==> config.mk <==
export PLATFORM = ihp-sg13g2
export DESIGN_NAME = fifo_stream_out
export DESIGN_NICKNAME = d
export VERILOG_FILES = /design/src/rtl/fifo_pkg.sv /design/src/rtl/skid_buf2.sv /design/src/rtl/fifo_stream_out.sv
export SDC_FILE = /design/constraint.sdc
export NUM_CORES = 1
export LEC_CHECK = 0
export ABC_AREA = 0
export BUFFER_PORTS_ARGS = -buffer_cell sg13g2_buf_2
export CORE_ASPECT_RATIO = 0.9
export CORE_MARGIN = 25
export CORE_UTILIZATION = 30
export DETAILED_ROUTE_END_ITERATION = 16
export SKIP_CTS_REPAIR_TIMING = 1
export SLEW_MARGIN = 20
export SYNTH_ARGS = -nofsm -noshare
export SYNTH_HDL_FRONTEND = slang
export SYNTH_SLANG_ARGS = --single-unit
==> constraint.sdc <==
create_clock -name sys_clk -period 1.9 [get_ports sys_clk]
set_input_delay 0.19 -clock sys_clk [delete_from_list [all_inputs] [get_ports sys_clk]]
set_output_delay 0.19 -clock sys_clk [all_outputs]
set_load 0.02 [all_outputs]
==> src/rtl/fifo_pkg.sv <==
// Shared definitions for the FIFO read-side drain path (syn_fifo and fifo_stream_out).
package fifo_pkg;

    localparam int DATA_WIDTH_DEF = 8;

    // Output buffer occupancy; the encoding is the word count itself.
    typedef enum logic [1:0] {
        BUF_EMPTY = 2'd0,
        BUF_ONE   = 2'd1,
        BUF_TWO   = 2'd2
    } buf_state_t;

    // Counter/pointer width for n states, never narrower than one bit.
    function automatic int clog2_min1(input int n);
        int r;
        r = $clog2(n);
        return (r < 1) ? 1 : r;
    endfunction

endpackage

==> src/rtl/skid_buf2.sv <==
// Two-entry register buffer. The head register drives the output directly,
// so the presented word cannot change while it is waiting to be accepted.
//
// state     | meaning
// BUF_EMPTY | no word held
// BUF_ONE   | head valid
// BUF_TWO   | head and tail valid
module skid_buf2
    import fifo_pkg::*;
#(
    parameter int W = DATA_WIDTH_DEF
) (
    input  logic         clk,
    input  logic         rst_n,
    input  logic         push,
    input  logic         pop,
    input  logic [W-1:0] din,
    output logic [W-1:0] head,
    output buf_state_t   occ
);

    logic [W-1:0] tail;

    // Occupancy state machine with head/tail data movement.
    always_ff @(posedge clk) begin
        if (!rst_n) begin
            occ  <= BUF_EMPTY;
            head <= '0;
            tail <= '0;
        end else begin
            case (occ)
                BUF_EMPTY: begin
                    if (push) begin
                        head <= din;
                        occ  <= BUF_ONE;
                    end
                end
                BUF_ONE: begin
                    if (push && pop) begin
                        head <= din;
                    end else if (push) begin
                        tail <= din;
                        occ  <= BUF_TWO;
                    end else if (pop) begin
                        occ <= BUF_EMPTY;
                    end
                end
                BUF_TWO: begin
                    if (pop) begin
                        head <= tail;
                        occ  <= BUF_ONE;
                    end
                end
                default: occ <= BUF_EMPTY;
            endcase
        end
    end

    // The upstream credit logic must never deliver a word into a full buffer.
    assert property (@(posedge clk) disable iff (!rst_n) !(push && (occ == BUF_TWO)));

endmodule

==> src/rtl/fifo_stream_out.sv <==
// Drain stage for syn_fifo: issues read strobes against buffer credit, hides
// the FIFO's one-cycle read latency and frames the stream into bursts.
module fifo_stream_out
    import fifo_pkg::*;
#(
    parameter int DATA_WIDTH = DATA_WIDTH_DEF,
    parameter int BURST_LEN  = 4,
    localparam int CW        = clog2_min1(BURST_LEN)
) (
    input  logic                  sys_clk,
    input  logic                  sys_rst_n,
    input  logic                  fifo_empty,
    output logic                  fifo_rd_en,
    input  logic [DATA_WIDTH-1:0] fifo_rd_data,
    output logic                  m_valid,
    input  logic                  m_ready,
    output logic [DATA_WIDTH-1:0] m_data,
    output logic                  m_last,
    output logic [CW-1:0]         beat_cnt,
    output logic [15:0]           burst_cnt
);

    localparam logic [CW-1:0] LAST_IDX = CW'(BURST_LEN - 1);

    buf_state_t occ;
    logic       infl;
    logic       pop;
    logic [2:0] credit;

    assign m_valid = (occ != BUF_EMPTY);
    assign pop     = m_valid && m_ready;
    assign m_last  = m_valid && (beat_cnt == LAST_IDX);

    // Words held plus the word in flight, minus the one leaving this cycle.
    // Looking at pop here is what lets a read go out in the same cycle a
    // stalled consumer resumes, which keeps one beat per cycle.
    assign credit     = {1'b0, occ} + {2'b00, infl} - {2'b00, pop};
    assign fifo_rd_en = sys_rst_n && !fifo_empty && (credit < 3'd2);

    // Track the read issued last cycle; its data lands in the buffer this cycle.
    always_ff @(posedge sys_clk) begin
        if (!sys_rst_n) begin
            infl <= 1'b0;
        end else begin
            infl <= fifo_rd_en;
        end
    end

    // Burst framing; an empty FIFO simply pauses the count mid-burst.
    always_ff @(posedge sys_clk) begin
        if (!sys_rst_n) begin
            beat_cnt  <= '0;
            burst_cnt <= '0;
        end else if (pop) begin
            if (beat_cnt == LAST_IDX) begin
                beat_cnt  <= '0;
                burst_cnt <= burst_cnt + 16'd1;
            end else begin
                beat_cnt <= beat_cnt + CW'(1);
            end
        end
    end

    skid_buf2 #(
        .W(DATA_WIDTH)
    ) u_buf (
        .clk  (sys_clk),
        .rst_n(sys_rst_n),
        .push (infl),
        .pop  (pop),
        .din  (fifo_rd_data),
        .head (m_data),
        .occ  (occ)
    );

endmodule
==> ihp-sg13g2_excerpts/config.mk <==
# Excerpt of ihp-sg13g2/config.mk
# A value set with ?= is a default, which the design's own settings replace.
export DONT_USE_CELLS += \
sg13g2_lgcp_1 \
sg13g2_sighold \
sg13g2_slgcp_1 \
sg13g2_dfrbp_2
export CORE_MARGIN ?= 17.5
export PLACE_DENSITY ?= 0.65
export MIN_ROUTING_LAYER    ?= Metal2
export MAX_ROUTING_LAYER    ?= Metal5
==> ihp-sg13g2_excerpts/tech.lef <==
# Excerpt of ihp-sg13g2/lef/sg13g2_tech.lef
LAYER Metal1
  TYPE ROUTING ;
  DIRECTION HORIZONTAL ;
  PITCH 0.42 ;
  WIDTH 0.16 ;
END Metal1
LAYER Metal2
  TYPE ROUTING ;
  DIRECTION VERTICAL ;
  PITCH 0.48 ;
  WIDTH 0.20 ;
END Metal2
LAYER Metal3
  TYPE ROUTING ;
  DIRECTION HORIZONTAL ;
  PITCH 0.42 ;
  WIDTH 0.20 ;
END Metal3
LAYER Metal4
  TYPE ROUTING ;
  DIRECTION VERTICAL ;
  PITCH 0.48 ;
  WIDTH 0.20 ;
END Metal4
LAYER Metal5
  TYPE ROUTING ;
  DIRECTION HORIZONTAL ;
  PITCH 0.42 ;
  WIDTH 0.20 ;
END Metal5
# Excerpt of ihp-sg13g2/lef/sg13g2_stdcell.lef
SITE CoreSite
  CLASS CORE ;
  SIZE 0.48 BY 3.78 ;
END CoreSite
==> ihp-sg13g2_excerpts/setRC.tcl <==
# Excerpt of ihp-sg13g2/setRC.tcl
# Resistance in kohm and capacitance in pF, per um of wire. Final timing uses extracted values instead.
set_layer_rc -layer Metal2 -resistance 2.53519E-03 -capacitance 1.69121E-04
set_layer_rc -layer Metal3 -resistance 1.54329E-03 -capacitance 1.82832E-04
set_layer_rc -layer Metal4 -resistance 6.31424E-04 -capacitance 1.66454E-04
set_layer_rc -layer Metal5 -resistance 6.84051E-04 -capacitance 8.57431E-05
set_wire_rc -signal -resistance 2.07259E-03 -capacitance 1.73072E-04
set_wire_rc -clock -resistance 2.48603E-03 -capacitance 1.44812E-04
==> ihp-sg13g2_excerpts/cells.lib <==
/* An excerpt, not the whole library; the values are those that the flow read. It holds, for a
   selection of cell families, the type with the most total area after synthesis of the first run.
   Some cells of the worst setup path after synthesis of the first run are included. Some of that
   path's arcs have their delay table, in full. Of an arc's conditions, only those that set its
   delay on the path are kept. Everything else is left out. */
/* ihp-sg13g2/lib/sg13g2_stdcell_typ_1p20V_25C.lib */
library (sg13g2_stdcell_typ_1p20V_25C) {
  delay_model : table_lookup;
  capacitive_load_unit (1,pf);
  leakage_power_unit : "1pW";
  time_unit : "1ns";
  voltage_unit : "1V";
  nom_temperature : 25;
  nom_voltage : 1.2;
  operating_conditions (sg13g2_stdcell_typ_1p20V_25C) {
    process : 1;
    temperature : 25;
    voltage : 1.2;
  }
  lu_table_template (TIMING_DELAY_7x7ds1) {
    variable_1 : input_net_transition;
    variable_2 : total_output_net_capacitance;
  }
  cell (sg13g2_a21oi_1) {
    area : 9.072;
    cell_leakage_power : 114.477;
    pin (Y) {
      direction : "output";
      function : "!((A1*A2)+B1)";
      max_capacitance : 0.3;
    }
    pin (A1) {
      direction : "input";
      capacitance : 0.00301392;
      rise_capacitance : 0.00298592;
      fall_capacitance : 0.00304192;
    }
    pin (A2) {
      direction : "input";
      capacitance : 0.00304949;
      rise_capacitance : 0.00309582;
      fall_capacitance : 0.00300316;
    }
    pin (B1) {
      direction : "input";
      capacitance : 0.00287829;
      rise_capacitance : 0.0029488;
      fall_capacitance : 0.00280779;
    }
  }
  cell (sg13g2_dfrbpq_1) {
    area : 48.9888;
    cell_leakage_power : 510.516;
    pin (Q) {
      direction : "output";
      function : "IQ";
      max_capacitance : 0.3;
    }
    pin (CLK) {
      direction : "input";
      capacitance : 0.00276968;
      rise_capacitance : 0.00296935;
      fall_capacitance : 0.00253673;
    }
    pin (D) {
      direction : "input";
      capacitance : 0.00141962;
      rise_capacitance : 0.00140953;
      fall_capacitance : 0.00142972;
    }
    pin (RESET_B) {
      direction : "input";
      capacitance : 0.00508666;
      rise_capacitance : 0.00509659;
      fall_capacitance : 0.00507838;
    }
    ff (IQ,IQN) {
      clear : "RESET_B'";
      clocked_on : "CLK";
      next_state : "D";
    }
  }
  cell (sg13g2_mux2_1) {
    area : 18.144;
    cell_leakage_power : 246.339;
    pin (X) {
      direction : "output";
      function : "(!S*A0)+(S*A1)";
      max_capacitance : 0.3;
      timing () {
        related_pin : "S";
        timing_sense : negative_unate;
        timing_type : combinational;
        when : "(A0 * !A1)";
        cell_fall (TIMING_DELAY_7x7ds1) {
          index_1 ("0.0186, 0.0966, 0.174, 0.3294, 0.6408, 1.263, 2.5074");
          index_2 ("0.001, 0.0234, 0.039, 0.0648, 0.108, 0.18, 0.3");
          values ( \
            "0.138607, 0.204684, 0.240811, 0.299048, 0.395457, 0.555442, 0.821987", \
            "0.171992, 0.237997, 0.274246, 0.332492, 0.428918, 0.58914, 0.855724", \
            "0.193266, 0.259153, 0.295551, 0.353757, 0.450214, 0.610351, 0.876965", \
            "0.223782, 0.289763, 0.326061, 0.384371, 0.480781, 0.640974, 0.90745", \
            "0.268417, 0.334422, 0.370815, 0.429111, 0.525507, 0.685743, 0.952196", \
            "0.330238, 0.396961, 0.433315, 0.491585, 0.588106, 0.748273, 1.01484", \
            "0.412935, 0.481315, 0.517845, 0.576458, 0.672935, 0.833431, 1.0999" \
          );
        }
      }
    }
    pin (A0) {
      direction : "input";
      capacitance : 0.00278055;
      rise_capacitance : 0.00282301;
      fall_capacitance : 0.00273808;
    }
    pin (A1) {
      direction : "input";
      capacitance : 0.00288461;
      rise_capacitance : 0.0029269;
      fall_capacitance : 0.00284232;
    }
    pin (S) {
      direction : "input";
      capacitance : 0.00505031;
      rise_capacitance : 0.00509659;
      fall_capacitance : 0.00500403;
    }
  }
  cell (sg13g2_nand4_1) {
    area : 10.8864;
    pin (Y) {
      direction : "output";
      function : "!(A*B*C*D)";
      max_capacitance : 0.3;
      timing () {
        related_pin : "C";
        timing_sense : negative_unate;
        timing_type : combinational;
        cell_fall (TIMING_DELAY_7x7ds1) {
          index_1 ("0.0186, 0.0966, 0.174, 0.3294, 0.6408, 1.263, 2.5074");
          index_2 ("0.001, 0.0234, 0.039, 0.0648, 0.108, 0.18, 0.3");
          values ( \
            "0.0791897, 0.257114, 0.379621, 0.581898, 0.920276, 1.48483, 2.42468", \
            "0.10484, 0.287102, 0.410026, 0.612881, 0.951772, 1.51633, 2.45636", \
            "0.122763, 0.31317, 0.436788, 0.639716, 0.978718, 1.5433, 2.48382", \
            "0.149237, 0.359991, 0.487556, 0.692292, 1.03187, 1.59691, 2.53813", \
            "0.184844, 0.43981, 0.57861, 0.793643, 1.13878, 1.70466, 2.64554", \
            "0.231357, 0.56474, 0.728882, 0.968928, 1.3381, 1.91894, 2.86522", \
            "0.305536, 0.750595, 0.96008, 1.24848, 1.67121, 2.30329, 3.28792" \
          );
        }
      }
    }
    pin (A) {
      direction : "input";
      capacitance : 0.00287103;
      rise_capacitance : 0.00290247;
      fall_capacitance : 0.00283958;
    }
    pin (B) {
      direction : "input";
      capacitance : 0.00301034;
      rise_capacitance : 0.00310698;
      fall_capacitance : 0.00291369;
    }
    pin (C) {
      direction : "input";
      capacitance : 0.00302907;
      rise_capacitance : 0.00313842;
      fall_capacitance : 0.00291972;
    }
    pin (D) {
      direction : "input";
      capacitance : 0.00299934;
      rise_capacitance : 0.00312127;
      fall_capacitance : 0.00287742;
    }
  }
  cell (sg13g2_nor2_1) {
    area : 7.2576;
    cell_leakage_power : 82.9235;
    pin (Y) {
      direction : "output";
      function : "!(A+B)";
      max_capacitance : 0.3;
    }
    pin (A) {
      direction : "input";
      capacitance : 0.00304068;
      rise_capacitance : 0.00301218;
      fall_capacitance : 0.00306918;
    }
    pin (B) {
      direction : "input";
      capacitance : 0.00291906;
      rise_capacitance : 0.00299277;
      fall_capacitance : 0.00284534;
    }
  }
  cell (sg13g2_nor3_2) {
    area : 16.3296;
    pin (Y) {
      direction : "output";
      function : "!(A+B+C)";
      max_capacitance : 0.6;
      timing () {
        related_pin : "C";
        timing_sense : negative_unate;
        timing_type : combinational;
        cell_rise (TIMING_DELAY_7x7ds1) {
          index_1 ("0.0186, 0.0966, 0.174, 0.3294, 0.6408, 1.263, 2.5074");
          index_2 ("0.001, 0.0468, 0.078, 0.1296, 0.216, 0.36, 0.6");
          values ( \
            "0.0462979, 0.253526, 0.390759, 0.617562, 0.997037, 1.62928, 2.68308", \
            "0.0695274, 0.282839, 0.420789, 0.648393, 1.02916, 1.66096, 2.71514", \
            "0.0837911, 0.313448, 0.451341, 0.678827, 1.05892, 1.69223, 2.74592", \
            "0.103388, 0.372808, 0.514885, 0.74282, 1.1224, 1.75539, 2.80949", \
            "0.131708, 0.469908, 0.631673, 0.872589, 1.25616, 1.88833, 2.94145", \
            "0.171893, 0.606864, 0.806901, 1.08925, 1.50625, 2.1514, 3.20189", \
            "0.229713, 0.794729, 1.05377, 1.40776, 1.91268, 2.63493, 3.73142" \
          );
        }
      }
    }
    pin (A) {
      direction : "input";
      capacitance : 0.00575969;
      rise_capacitance : 0.00569391;
      fall_capacitance : 0.00582547;
    }
    pin (B) {
      direction : "input";
      capacitance : 0.0057518;
      rise_capacitance : 0.00575015;
      fall_capacitance : 0.00575344;
    }
    pin (C) {
      direction : "input";
      capacitance : 0.00557185;
      rise_capacitance : 0.00574315;
      fall_capacitance : 0.00540054;
    }
  }
}
Yosys cells after proc, flatten, opt, wreduce, memory -nomap -nowiden
Index checks and enable logic that the tools add are counted.
{"block": "word_totals", "ram_bits": 0, "memories": 0, "mem_bits_ro": 0, "input_bits": 12, "reg_bits": 37, "latch_bits": 0, "elab_cells": 44}
{"block": "op_classes", "n_eq_ne": 8, "n_mul": 0, "n_mux": 11, "n_shift": 0, "bitwise": 1, "reduce_logical": 13, "order_cmp": 1, "n_div": 0, "n_addsub": 4}
{"operator": "two-way mux 8 bit", "count": 3}
{"operator": "case mux 8 bit (3 select lines)", "count": 1}
{"operator": "adder 16 x 1 -> 16 bit, second input constant", "count": 1}
{"operator": "two-way mux 2 bit", "count": 6}
{"operator": "AND reduction 4 bit", "count": 2}
{"operator": "inequality test 2 bit, second input constant", "count": 3}
{"operator": "case mux 2 bit (3 select lines)", "count": 1}
{"operator": "logical AND 1 bit", "count": 5}
{"operator": "== test 2 bit, second input constant", "count": 2}
{"operator": "adder 2 x 1 -> 3 bit", "count": 1}
{"operator": "less-than comparator 3 x 2 -> 1 bit, second input constant", "count": 1}
{"operator": "inequality test 3 bit, second input constant", "count": 1}
{"operator": "AND reduction 3 bit", "count": 1}
{"operator": "nonzero test 3 bit", "count": 1}
{"operator": "subtractor 3 x 1 -> 3 bit", "count": 1}
{"operator": "adder 2 x 1 -> 2 bit, second input constant", "count": 1}
{"operator": "== test 2 x 1 -> 1 bit, second input constant", "count": 1}
{"operator": "zero test 2 bit", "count": 1}
{"operator": "inequality test 2 x 1 -> 1 bit, second input constant", "count": 1}
{"operator": "AND reduction 2 bit", "count": 1}
{"operator": "nonzero test 2 bit", "count": 1}
{"operator": "zero test 1 bit", "count": 1}
{"operator": "NOT 1 bit", "count": 1}

Depth between registers and ports, before layout
Gate-level depths: netlist of the first run.
{"block": "logic_depth", "ltp_word": 6, "mapped_depth": 7, "depth_no_buf": 4}

Hierarchy
Synthesis of the first run repeated with hierarchy kept, for this count alone.
{"block": "unflattened", "hier_cells": 192, "area_unflattened_um2": 3548.9}
{"module": "fifo_stream_out", "area_per_inst_um2": 1852.5, "cells_per_inst": 112, "seq_area_each_um2": 930.8, "n_inst": 1}
{"module": "skid_buf2", "area_per_inst_um2": 1696.4, "cells_per_inst": 80, "seq_area_each_um2": 881.8, "n_inst": 1}

Worst setup path before layout of the first run
Ideal clock, no wire load.
{"block": "synth_timing", "path_type": "register to register", "from": "reg burst_cnt[0]", "to": "reg burst_cnt[12]", "path_slack_ns": 0.820, "t_arrival_ns": 0.958, "period_less_slack_ns": 1.080, "path_stages_with_launch": 6, "path_buffers": 1, "cell_sequence": "dfrbpq_1 -> nand4_1 -> or3_1 -> buf_4 -> nor3_2 -> mux2_1"}
{"block": "synth_between", "elab_chain_len": 1}
{"item": "start, declared", "line_no": "fifo_stream_out.sv:20", "source": "output logic [15:0] burst_cnt"}
{"item": "start signal, assigned", "line_no": "fifo_stream_out.sv:57", "source": "burst_cnt <= burst_cnt + 16'd1;"}
{"item": "adder 16 x 1 -> 16 bit", "line_no": "fifo_stream_out.sv:57"}
Every way passes these cells.
A chain may end at the register's enable or synchronous reset.

Worst setup path in the final report of the first run
{"block": "layout_timing", "from": "reg burst_cnt[0]", "to": "reg burst_cnt[11]"}
Same word-level chain as after synthesis.

Cells and area after synthesis of the first run, for the excerpt's cell types
{"cell": "dfrbpq_1", "count": 37, "total_area_um2": 1812.6}
{"cell": "mux2_1", "count": 12, "total_area_um2": 217.7}
{"cell": "nor2_1", "count": 24, "total_area_um2": 174.2}
{"cell": "a21oi_1", "count": 19, "total_area_um2": 172.4}
{"cell": "nor3_2", "count": 3, "total_area_um2": 49.0}
{"cell": "nand4_1", "count": 2, "total_area_um2": 21.8}
{"cell": "other types (20)", "count": 116, "total_area_um2": 1090.4}
{"cell": "all cells", "count": 213, "total_area_um2": 3538.0}

Cell delays on the worst setup path before layout of the first run
Ideal clock, no wire load.
{"block": "synth_path_start", "path_type": "register to register", "launch_clock_arrival_ns": 0.0000}
{"cell": "dfrbpq_1", "pins": "CLK -> Q", "edges": "rise -> rise", "in_slew_ns": 0.0000, "fanout": 4, "output_load_pF": 0.0317, "cell_delay_ns": 0.2355, "t_out_ns": 0.2355}
{"cell": "nand4_1", "pins": "C -> Y", "edges": "rise -> fall", "in_slew_ns": 0.1364, "fanout": 5, "output_load_pF": 0.0114, "cell_delay_ns": 0.2010, "t_out_ns": 0.4365}
{"cell": "or3_1", "pins": "C -> X", "edges": "fall -> fall", "in_slew_ns": 0.1701, "fanout": 2, "output_load_pF": 0.0063, "cell_delay_ns": 0.1813, "t_out_ns": 0.6178}
{"cell": "buf_4", "pins": "A -> X", "edges": "fall -> fall", "in_slew_ns": 0.0466, "fanout": 10, "output_load_pF": 0.0376, "cell_delay_ns": 0.1014, "t_out_ns": 0.7192}
{"cell": "nor3_2", "pins": "C -> Y", "edges": "fall -> rise", "in_slew_ns": 0.0438, "fanout": 1, "output_load_pF": 0.0051, "cell_delay_ns": 0.0725, "t_out_ns": 0.7917}
{"cell": "mux2_1", "pins": "S -> X", "edges": "rise -> fall", "in_slew_ns": 0.0814, "fanout": 1, "output_load_pF": 0.0014, "cell_delay_ns": 0.1668, "t_out_ns": 0.9585}
{"block": "synth_path_end", "t_arrival_ns": 0.9585, "required_time_ns": 1.7782, "path_slack_ns": 0.8197}

==> results by group, run 1 <==
STA
  • Setup TNS: 0 ps
  • Fin crit period: 1327 ps
  • Max Freq: 0.7535 GHz
  • Slew HR: 88.41%
  • Worst Tran Pin Value: 290.7 ps
  • Max-fanout violation count: 0
  • Hold slack: 101.7 ps
  • Max-slew violation count: 0
  • Hold Vio Cnt, Final: 0
  • Clock skew: 4.447 ps
  • Final Setup Violations: 0
  • Tcrit/Tclk final: 69.85%
  • Unrepaired setup endpoints after global routing: false

Placement
  • Port bufs: 40
  • Detailed Place HPWL: 5.078 mm
  • Final Wtd Congestion: 0.4991
  • Placed cells: 290

Setup path
  • Critical path arrival: 1440 ps
  • Crit path capture type: flip-flop
  • WP buf/inv: 1
  • CP delay by family, top: simple AND/OR/NAND/NOR gates
  • Crit-path max FO: 8
  • Critical-path cell list: nand4_1 -> or3_1 -> buf_1 -> nor4_1 -> mux2_1
  • CP Launch Type: flip-flop
  • Crit path required time: 2010 ps
  • Highest-delay cell along the critical path: or3_1
  • Crit Path Category: flip-flop to flip-flop
  • CP peak stage delay: 230 ps

Finish
  • Final non-filler cell total: 302
  • Final net count: 313
  • Register area: 1813 µm²
  • Footprint of the multi-input gates: 1515 µm²
  • ANT cells: 0
  • FILL cells: 716
  • Layout cell share with drive strength beyond 1: 17.55%
  • Synth-to-Final Area Change: 20.82%

Pwr
  • PD cells: 361.2 nW/µm²
  • Worst vdd ir: 2011 µV
  • Psw: 0.0002504 W
  • Comb pwr share: 6.4%
  • Seq pwr share: 70.1%
  • Power Total: 0.001544 W
  • Internal: 0.001293 W
  • Switching share of total power: 16.22%
  • Leak: 447.4 nW
  • Clock power frac: 23.5%

Worst hold path
  • Hold Path Class: primary input to flip-flop

Drt
  • Wire per inst: 21.67 µm
  • Vias/cell: 5.189
  • Drt first-iter violations: 78
  • Drt total wl: 6.544 mm
  • DRC: 0
  • Antenna Violating Nets Remaining: 0
  • Detailed-router iteration count before antenna repair: 4
  • Routed vias: 1,567

Logic synthesis
  • Ys Warns: 1
  • Unique masters post-synth: 26
  • Flops & latches, synth: 37
  • Seq/Total Area, Yosys: 51.23%
  • Syn avg cell area: 16.61 µm²
  • Cell count after synthesis: 213
  • Post-Syn Area: 3538 µm²

Floorplan
  • Initial Utilization: 31.65%
  • # Taps: 0
  • Die Y: 153.0 µm
  • Core Footprint: 11,180 µm²
  • Std-Cell Rows: 26
  • Die area: 25,170 µm²
  • Boundary Pins: 41
  • Die W: 164.5 µm

Global routing
  • Initial antenna violation count: 0
  • Tot GR Track Use: 3.727%
  • Largest net degree at the start of global routing: 9
  • First-pass GRT wire length: 10.23 mm
  • GRT overflow: 0
  • Vias in the first global route: 1,650

Run
  • Max Cap Violations: 0

Clocking
  • CTS tree: done
  • Reg clk slew, reported paths: 40 ps
  • CTS Buf Count: 9
  • CTS sink cnt: 37
  • Clk buf depth: 2
  • Worst-Skew Late Latency: 220 ps
  • H-tree depth: 3
  • Root Driver: buf_4

Run status
  • Status: complete, no violations
## worst register-to-register path: stages, from the launching register on
cell	delay (ps)
dfrbpq_1	220
nand4_1	220
or3_1	230
buf_1	170
nor4_1	170
mux2_1	200
## power groups by stage
stage          sequential [W]  combinational [W]  clock (W)
6_report              0.00108          0.0000991   0.000363
2_1_floorplan         0.00110          0.0000568          0
3_5_place_dp          0.00110          0.0000995          0
5_1_grt               0.00108           0.000112   0.000410
3_3_place_gp          0.00109          0.0000989          0
4_1_cts               0.00108           0.000100   0.000375
## Yosys cell counts
| master | count | area [µm²] |
|---|---|---|
| nand3_1 | 1 | 9.072 |
| nor4_1 | 1 | 10.89 |
| nor2_2 | 1 | 10.89 |
| nand4_1 | 2 | 21.77 |
| a21oi_1 | 19 | 172.4 |
| mux2_1 | 12 | 217.7 |
| and2_1 | 3 | 27.22 |
| buf_8 | 1 | 23.59 |
| nor3_2 | 3 | 48.99 |
| inv_1 | 11 | 59.88 |
| nand2b_1 | 5 | 45.36 |
| or4_1 | 3 | 43.55 |
| dfrbpq_1 | 37 | 1813 |
| o21ai_1 | 18 | 163.3 |
| nor2_1 | 24 | 174.2 |
| xnor2_1 | 7 | 101.6 |
| tiehi | 1 | 7.258 |
| buf_1 | 8 | 58.06 |
| buf_2 | 2 | 18.14 |
| buf_4 | 3 | 43.55 |
| or2_1 | 3 | 27.22 |
| nand2_1 | 16 | 116.1 |
| nor2b_1 | 11 | 99.79 |
| a22oi_1 | 1 | 10.85 |
| or3_1 | 9 | 114.3 |
| nor3_1 | 11 | 99.79 |
## kinds of logic after synthesis
family	synth area share, %
flip-flops	51.23
XOR/XNOR	2.872
AND/OR/NAND/NOR	24.00
other	0.2051
AO/OA/AOI/OAI	9.794
multiplexers	6.154
buffers and inverters	5.744
## layout make-up
cell class                      count  share of cell area [%]
Clock buffer                        9                   3.056
Clock inverter                      3                  0.3820
Inverter                           11                   1.401
Multi-Input combinational cell    150                   35.44
Sequential cell                    37                   42.40
Tie cell                           37                   6.282
Timing Repair Buffer               55                   11.04
## stage by stage
step,instance area [µm²],setup slack (ps),utilization (%)
global placement,4128,636.4,36.92
CTS,4275,579.2,38.23
floorplan,3799,819.7,-
global route,4275,464.5,38.23
finish,4275,572.8,38.23
detailed placement,4128,591.3,36.92
## routing by layer
| metal | part of all wire, % | vias to the layer above | wire length, µm | track usage [%] |
|---|---|---|---|---|
| Metal5 | 0 | - | 0 | 0 |
| Metal4 | 0.52 | 0 | 34 | 0 |
| Metal3 | 44 | 6 | 2895 | 6.096 |
| Metal2 | 55 | 681 | 3614 | 9.083 |
| Metal1 | - | 880 | - | - |
## sequential cells by signal (all words and copies together) (netlist names)
signal      flops
beat_cnt        2
infl            1
u_buf.occ       2
burst_cnt      16
u_buf.tail      8
u_buf.head      8
## path summary, 6_finish.rpt
kind / from / end / slack (ps) / cells past startpoint
worst max register to register: burst_cnt[0]$_SDFFE_PN0P_ / burst_cnt[11]$_SDFFE_PN0P_ / 570 / 5
worst max-delay path: burst_cnt[0]$_SDFFE_PN0P_ / burst_cnt[11]$_SDFFE_PN0P_ / 570 / 5
worst min-delay path: fifo_empty / infl$_SDFF_PN0_ / 100 / 2
worst min register to register: u_buf.head[0]$_SDFFE_PN0P_ / u_buf.head[0]$_SDFFE_PN0P_ / 310 / 2
## cells in the final DEF (no fill, tap or decap), types with 5 or more instances in the layout
cell,count
nand2b_1,5
dfrbpq_1,37
buf_2,40
or3_1,9
inv_1,14
nor2b_1,11
a21oi_1,19
mux2_1,12
o21ai_1,18
nor2_1,24
tiehi,37
xnor2_1,7
nand2_1,16
nor3_1,11
buf_1,15
buf_4,9
Power figures use the tool's default switching activity.
==> run 2: changes to the inputs <==
- ABC_AREA: 0 -> 1
- clock period: 1.9 -> 1.25 ns (I/O delays scaled with it)
==> run 2 against run 1 <==
  * Sequential power up 52%
  * Die area decreased by 7.4%
  * Count of clock-buffer cells in the layout did not move
  * Area after synthesis down 11%
  * Via count fell by 2.2%
  * Sequential share of layout area increased by 1.1 points
  * Largest cell class unchanged
  * Flip-flop and latch count stayed put
  * First-iteration DRC count shrank 9.0%
  * Clock power increased by 49%
  * The run now ends with setup timing unresolved
==> results by group, run 2 <==
Run status
  • Status: finished with violations
  • Violated checks: setup timing

Logic synthesis
  • Cell count after synthesis: 203
  • Unique masters post-synth: 21
  • Syn avg cell area: 15.55 µm²
  • Area contributors post-synth: dfrbpq_1 (57%), nor2_1 (7.8%), a21oi_1 (7.2%), o21ai_1 (5.7%), nor3_1 (5.2%)
  • Cell taking the most area after synthesis: dfrbpq_1
  • Post-synth top area share: 57.41%
  • Flops & latches, synth: 37
  • Ys Warns: 1
  • Most common cell in the netlist: dfrbpq_1
  • Ys flop type: dfrbpq_1
  • Seq/Total Area, Yosys: 57.41%
  • Post-Syn Area: 3157 µm²
  • Top cells by count, synth: dfrbpq_1 (37), nor2_1 (34), inv_1 (29), a21oi_1 (25), o21ai_1 (20)

Floorplan
  • Std-Cell Rows: 25
  • Die Y: 147.3 µm
  • Boundary Pins: 41
  • Die area: 23,300 µm²
  • Die W: 158.1 µm
  • Core Footprint: 10,160 µm²
  • Initial Utilization: 31.07%
  • # Taps: 0

Global routing
  • Tot GR Track Use: 3.718%
  • GRT overflow: 0
  • Initial antenna violation count: 0
  • Largest net degree at the start of global routing: 9
  • First-pass GRT wire length: 9.568 mm
  • Vias in the first global route: 1,609

Setup path
  • Worst r2r path cells: 9
  • Highest-delay cell along the critical path: dfrbpq_2
  • Critical path origin: burst_cnt[1]$_SDFFE_PN0P_
  • R2r setup slk: -40 ps
  • RR Endpoint: burst_cnt[14]$_SDFFE_PN0P_
  • Crit path capture type: flip-flop
  • Critical-path cell list: nand2_1 -> nor2_2 -> nand4_1 -> nor3_2 -> nand4_1 -> nor3_2 -> and2_1 -> nor2_1 -> nor2_2
  • Crit-path max FO: 5
  • CP peak stage delay: 190 ps
  • Crit path required time: 1360 ps
  • Critical path arrival: 1400 ps
  • CP Launch Type: flip-flop
  • R2R Path Start: burst_cnt[1]$_SDFFE_PN0P_
  • Crit Path Category: flip-flop to flip-flop

Drt
  • Vias/cell: 4.833
  • Drt total wl: 6.133 mm
  • Routed vias: 1,532
  • Detailed-router iteration count before antenna repair: 7
  • Wire per inst: 19.35 µm
  • DRT Metal2 WL: 3.485 mm
  • Antenna Violating Nets Remaining: 0
  • Drt first-iter violations: 71
  • DRC: 0
  • Metal3 wire length: 2.587 mm
  • Metal4 routed WL: 57 µm

STA
  • Setup TNS: -112.4 ps
  • Worst Tran Pin Value: 183.7 ps
  • Final WS setup: -41.92 ps
  • Fin crit period: 1292 ps
  • Slew HR: 92.67%
  • Max-slew violation count: 0
  • Tcrit/Tclk final: 103.4%
  • Max Freq: 0.7740 GHz
  • Final Setup Violations: 4
  • Clock skew: 2.742 ps
  • Hold Vio Cnt, Final: 0
  • Max-fanout violation count: 0
  • Unrepaired setup endpoints after global routing: true

Placement
  • Port bufs: 40
  • Detailed Place HPWL: 4.917 mm
  • Final Wtd Congestion: 0.4604
  • Placed cells: 302

Finish
  • Fin util: 41.11%
  • Layout cell share with drive strength beyond 1: 24.29%
  • Final net count: 328
  • ANT cells: 0
  • Biggest regs: burst_cnt (16), u_buf.head (8), u_buf.tail (8)
  • Final non-filler cell total: 317
  • Commonest non-fill, non-tap cells in the layout: buf_2 (43), tiehi (37), dfrbpq_1 (34)
  • Synth-to-Final Area Change: 32.30%
  • Max FFs per register: 16
  • Commonest non-fill, non-tap cell in the layout: buf_2
  • Biggest register: burst_cnt

Clocking
  • CTS Buf Count: 9
  • Clk buf depth: 2
  • Worst-Skew Late Latency: 220 ps
  • Reg clk slew, reported paths: 40 ps
  • H-tree depth: 3
  • CTS tree: done
  • Root Driver: buf_4
  • CTS sink cnt: 37

Run
  • Max Cap Violations: 0

Worst hold path
  • Hold Path Class: primary input to flip-flop
  • Hold Path Sink: infl$_SDFF_PN0_
  • Number of cells on the worst hold path: 2
  • HP Start: fifo_empty

Pwr
  • Leak: 386.4 nW
  • Worst vdd ir: 3567 µV
  • PD cells: 552.4 nW/µm²
[run 2: cell count changes after synthesis, moves of 3 or more]
cell / change
or3_1: -9
or4_1: -3
xnor2_1: -7
nor2b_1: -10
mux2_1: -12
or2_1: -3
a21oi_1: +6
buf_4: -3
inv_1: +18
nand2b_1: -5
nor3_1: +7
nor2_1: +10
[run 2: critical path, delay by kind of cell (launching register included)]
kind             cells  cell delay, ps
DFF                  1             190
and+or+nand+nor      9             990
[run 2: routing by layer]
layer	global-route usage (%)	part of all wire (%)
Metal5	0	0.049
Metal4	0	0.93
Metal3	5.906	42
Metal2	9.308	57
[run 2: worst max path at each step]
stage	slack, ps	end	cells after the start
after global placement	-30	burst_cnt[14]$_SDFFE_PN0P_	9
after global routing	-270	burst_cnt[15]$_SDFFE_PN0P_	9
final	-40	burst_cnt[14]$_SDFFE_PN0P_	9
after CTS	-80	burst_cnt[14]$_SDFFE_PN0P_	9
after floorplan	-120	burst_cnt[14]$_SDFFE_PN0P_	9
after detailed placement	-70	burst_cnt[14]$_SDFFE_PN0P_	9
[run 2: final cells by class]
cell class	instances	area, µm²
fill	660	5984
sequential	37	1818
multi-input combinational	129	1172
timing repair buffer	72	600.6
tie	37	268.5
inverter	30	170.6
clock buffer	9	130.6
clock inverter	3	16.33
[run 2: stage by stage]
step / instance area, µm² / hold WS (ps) / worst slack (ps) / power, W
CTS: 4104 / 12.33 / -84.27 / 0.002331
global placement: 3957 / 253.0 / -27.21 / 0.001783
finish: 4177 / 24.75 / -41.92 / 0.002307
detailed placement: 3957 / 254.4 / -69.55 / 0.001786
global route: 4177 / 2.955 / -270.1 / 0.002399
floorplan: 3424 / 183.1 / -121.2 / 0.001729
[run 2: report_power, final]
group | switching [W] | total (W) | internal, W
Sequential | 0.00000784 | 0.00164 | 0.00163
Clock | 0.000269 | 0.000540 | 0.000271
Combinational | 0.0000831 | 0.000127 | 0.0000436
Total | 0.000360 | 0.00231 | 0.00195
[run 2: cell families after synthesis]
group / Yosys count / share of synthesized area, %
other: 1 / 0.2299
buffers and inverters: 36 / 6.609
DFF: 37 / 57.41
and+or+nand+nor: 82 / 22.07
AOI/OAI and AO/OA: 47 / 13.68
==> run 3: changes to the inputs <==
- TNS_END_PERCENT: unset -> 5
==> run 3 against run 2 <==
  * The flow still finishes with violations (setup timing)
  * First-iteration DRC count grew 37%
  * Global-route usage is essentially flat
  * Clock power shrank 0.7%
  * Clock skew grew 2.5 ps
  * Die area is the same
  * Maximum frequency shrank 1.0%
  * Flip-flop and latch count is the same
  * Critical endpoint unchanged
  * Core utilization shrank 0.61 points
==> results by group, run 3 (synthesis results as in run 2) <==
Run status
  • Status: finished with violations
  • Violated checks: setup timing

Drt
  • Drt first-iter violations: 97
  • Vias/cell: 4.930
  • Routed vias: 1,553
  • DRC: 0
  • Wire per inst: 18.94 µm
  • Antenna Violating Nets Remaining: 0
  • Detailed-router iteration count before antenna repair: 4
  • Drt total wl: 5.965 mm

Finish
  • Commonest non-fill, non-tap cells in the layout: buf_2 (42), tiehi (37), dfrbpq_1 (36)
  • Biggest regs: burst_cnt (16), u_buf.head (8), u_buf.tail (8)
  • Max FFs per register: 16
  • ANT cells: 0
  • Biggest register: burst_cnt
  • Register area: 1814 µm²
  • Layout cell share with drive strength beyond 1: 20.32%
  • Commonest non-fill, non-tap cell in the layout: buf_2
  • Footprint of the multi-input gates: 1136 µm²
  • Final net count: 326
  • Final instance area: 4115 µm²
  • FILL cells: 673
  • Synth-to-Final Area Change: 30.34%

Setup path
  • Worst r2r path cells: 9
  • RR Endpoint: burst_cnt[14]$_SDFFE_PN0P_
  • Critical path origin: beat_cnt[1]$_SDFFE_PN0P_
  • Critical Path Sink: burst_cnt[14]$_SDFFE_PN0P_
  • R2R Path Start: beat_cnt[1]$_SDFFE_PN0P_
  • Crit-path max FO: 5
  • Critical path arrival: 1410 ps
  • Crit path required time: 1350 ps
  • R2r setup slk: -60 ps
  • Crit path capture type: flip-flop
  • Crit Path Category: flip-flop to flip-flop
  • CP Launch Type: flip-flop

Floorplan
  • Die area: 23,300 µm²
  • # Taps: 0
  • Std-Cell Rows: 25
  • Core Footprint: 10,160 µm²
  • Die Y: 147.3 µm
  • Boundary Pins: 41
  • Die W: 158.1 µm
  • Initial Utilization: 31.07%

Clocking
  • CTS Buf Count: 9
  • Reg clk slew, reported paths: 40 ps
  • Clk buf depth: 2
  • Root Driver: buf_4
  • CTS sink cnt: 37
  • H-tree depth: 3
  • Worst-Skew Late Latency: 220 ps
  • CTS tree: done

Global routing
  • Vias in the first global route: 1,569
  • First-pass GRT wire length: 9.705 mm
  • Tot GR Track Use: 3.761%
  • Largest net degree at the start of global routing: 9
  • GRT overflow: 0
  • Initial antenna violation count: 0

Placement
  • Final Wtd Congestion: 0.4762
  • Detailed Place HPWL: 4.967 mm
  • Area after DPL: 3952 µm²
  • Port bufs: 40

STA
  • Fin crit period: 1306 ps
  • Max Freq: 0.7660 GHz
  • Max-fanout violation count: 0
  • Tcrit/Tclk final: 104.4%
  • Worst Tran Pin Value: 208.1 ps
  • Max-slew violation count: 0
  • Final WS setup: -55.57 ps
  • Clock skew: 5.268 ps
  • Slew HR: 91.70%
  • Setup TNS: -166.3 ps
  • Final Setup Violations: 4
  • Unrepaired setup endpoints after global routing: true
  • Hold Vio Cnt, Final: 0

Worst hold path
  • Number of cells on the worst hold path: 2
  • Hold Path Class: primary input to flip-flop

Run
  • Max Cap Violations: 0

Pwr
  • Leak: 387.9 nW
  • Worst vdd ir: 3036 µV
  • PD cells: 559.3 nW/µm²
[run 3: cell types whose count changed in the layout (fill, tap and decap cells not counted), sizes merged]
cell	change
buf	-2
[run 3: through the flow]
| stage | power [W] | hold WS (ps) | cells | setup WS (ps) | util (%) |
|---|---|---|---|---|---|
| after detailed placement | 0.001785 | 255.5 | 302 | -48.55 | 38.89 |
| after global placement | 0.001783 | 253.2 | 302 | -29.22 | 38.89 |
| final | 0.002301 | 27.42 | 315 | -55.57 | 40.50 |
| after floorplan | 0.001729 | 183.1 | 239 | -167.2 | - |
| after CTS | 0.002325 | 15.75 | 314 | -67.59 | 40.34 |
| after global routing | 0.002395 | 8.671 | 315 | -176.8 | 40.50 |
[run 3: final cells by class]
cell class / instances / share of cell area (%)
Inverter: 30 / 4.012
Clock inverter: 3 / 0.3968
Clock buffer: 9 / 3.175
Sequential cell: 37 / 44.09
Multi-Input combinational cell: 129 / 27.60
Tie cell: 37 / 6.526
Timing Repair Buffer: 70 / 14.20
[run 3: critical path, cell delays in order, from the launching register on]
cell and delay, ps:
dfrbpq_2 190, nand2_2 60, nor3_2 100, nand4_1 170
nor3_2 110, nand4_1 150, nor3_2 190, and2_1 150
nor2_2 40, nor2_2 40
[run 3: worst min-delay path by stage]
| stage | from | endpoint |
|---|---|---|
| 6_report | fifo_empty | infl$_SDFF_PN0_ |
| 5_1_grt | fifo_empty | infl$_SDFF_PN0_ |
| 4_1_cts | fifo_empty | infl$_SDFF_PN0_ |
| 3_5_place_dp | fifo_empty | infl$_SDFF_PN0_ |
| 3_3_place_gp | fifo_empty | infl$_SDFF_PN0_ |
| 2_1_floorplan | fifo_empty | infl$_SDFF_PN0_ |
[run 3: power by group]
part           internal (W)  switching [W]
Combinational     0.0000437      0.0000815
Sequential          0.00163     0.00000793
Clock              0.000271       0.000265
[run 3: layer usage]
| metal | wire length (µm) | GRT usage [%] | vias to the layer above |
|---|---|---|---|
| Metal4 | 83 | 0 | 0 |
| Metal2 | 3350 | 9.599 | 660 |
| Metal3 | 2531 | 5.829 | 22 |
| Metal5 | 0 | 0 | - |
| Metal1 | - | - | 871 |
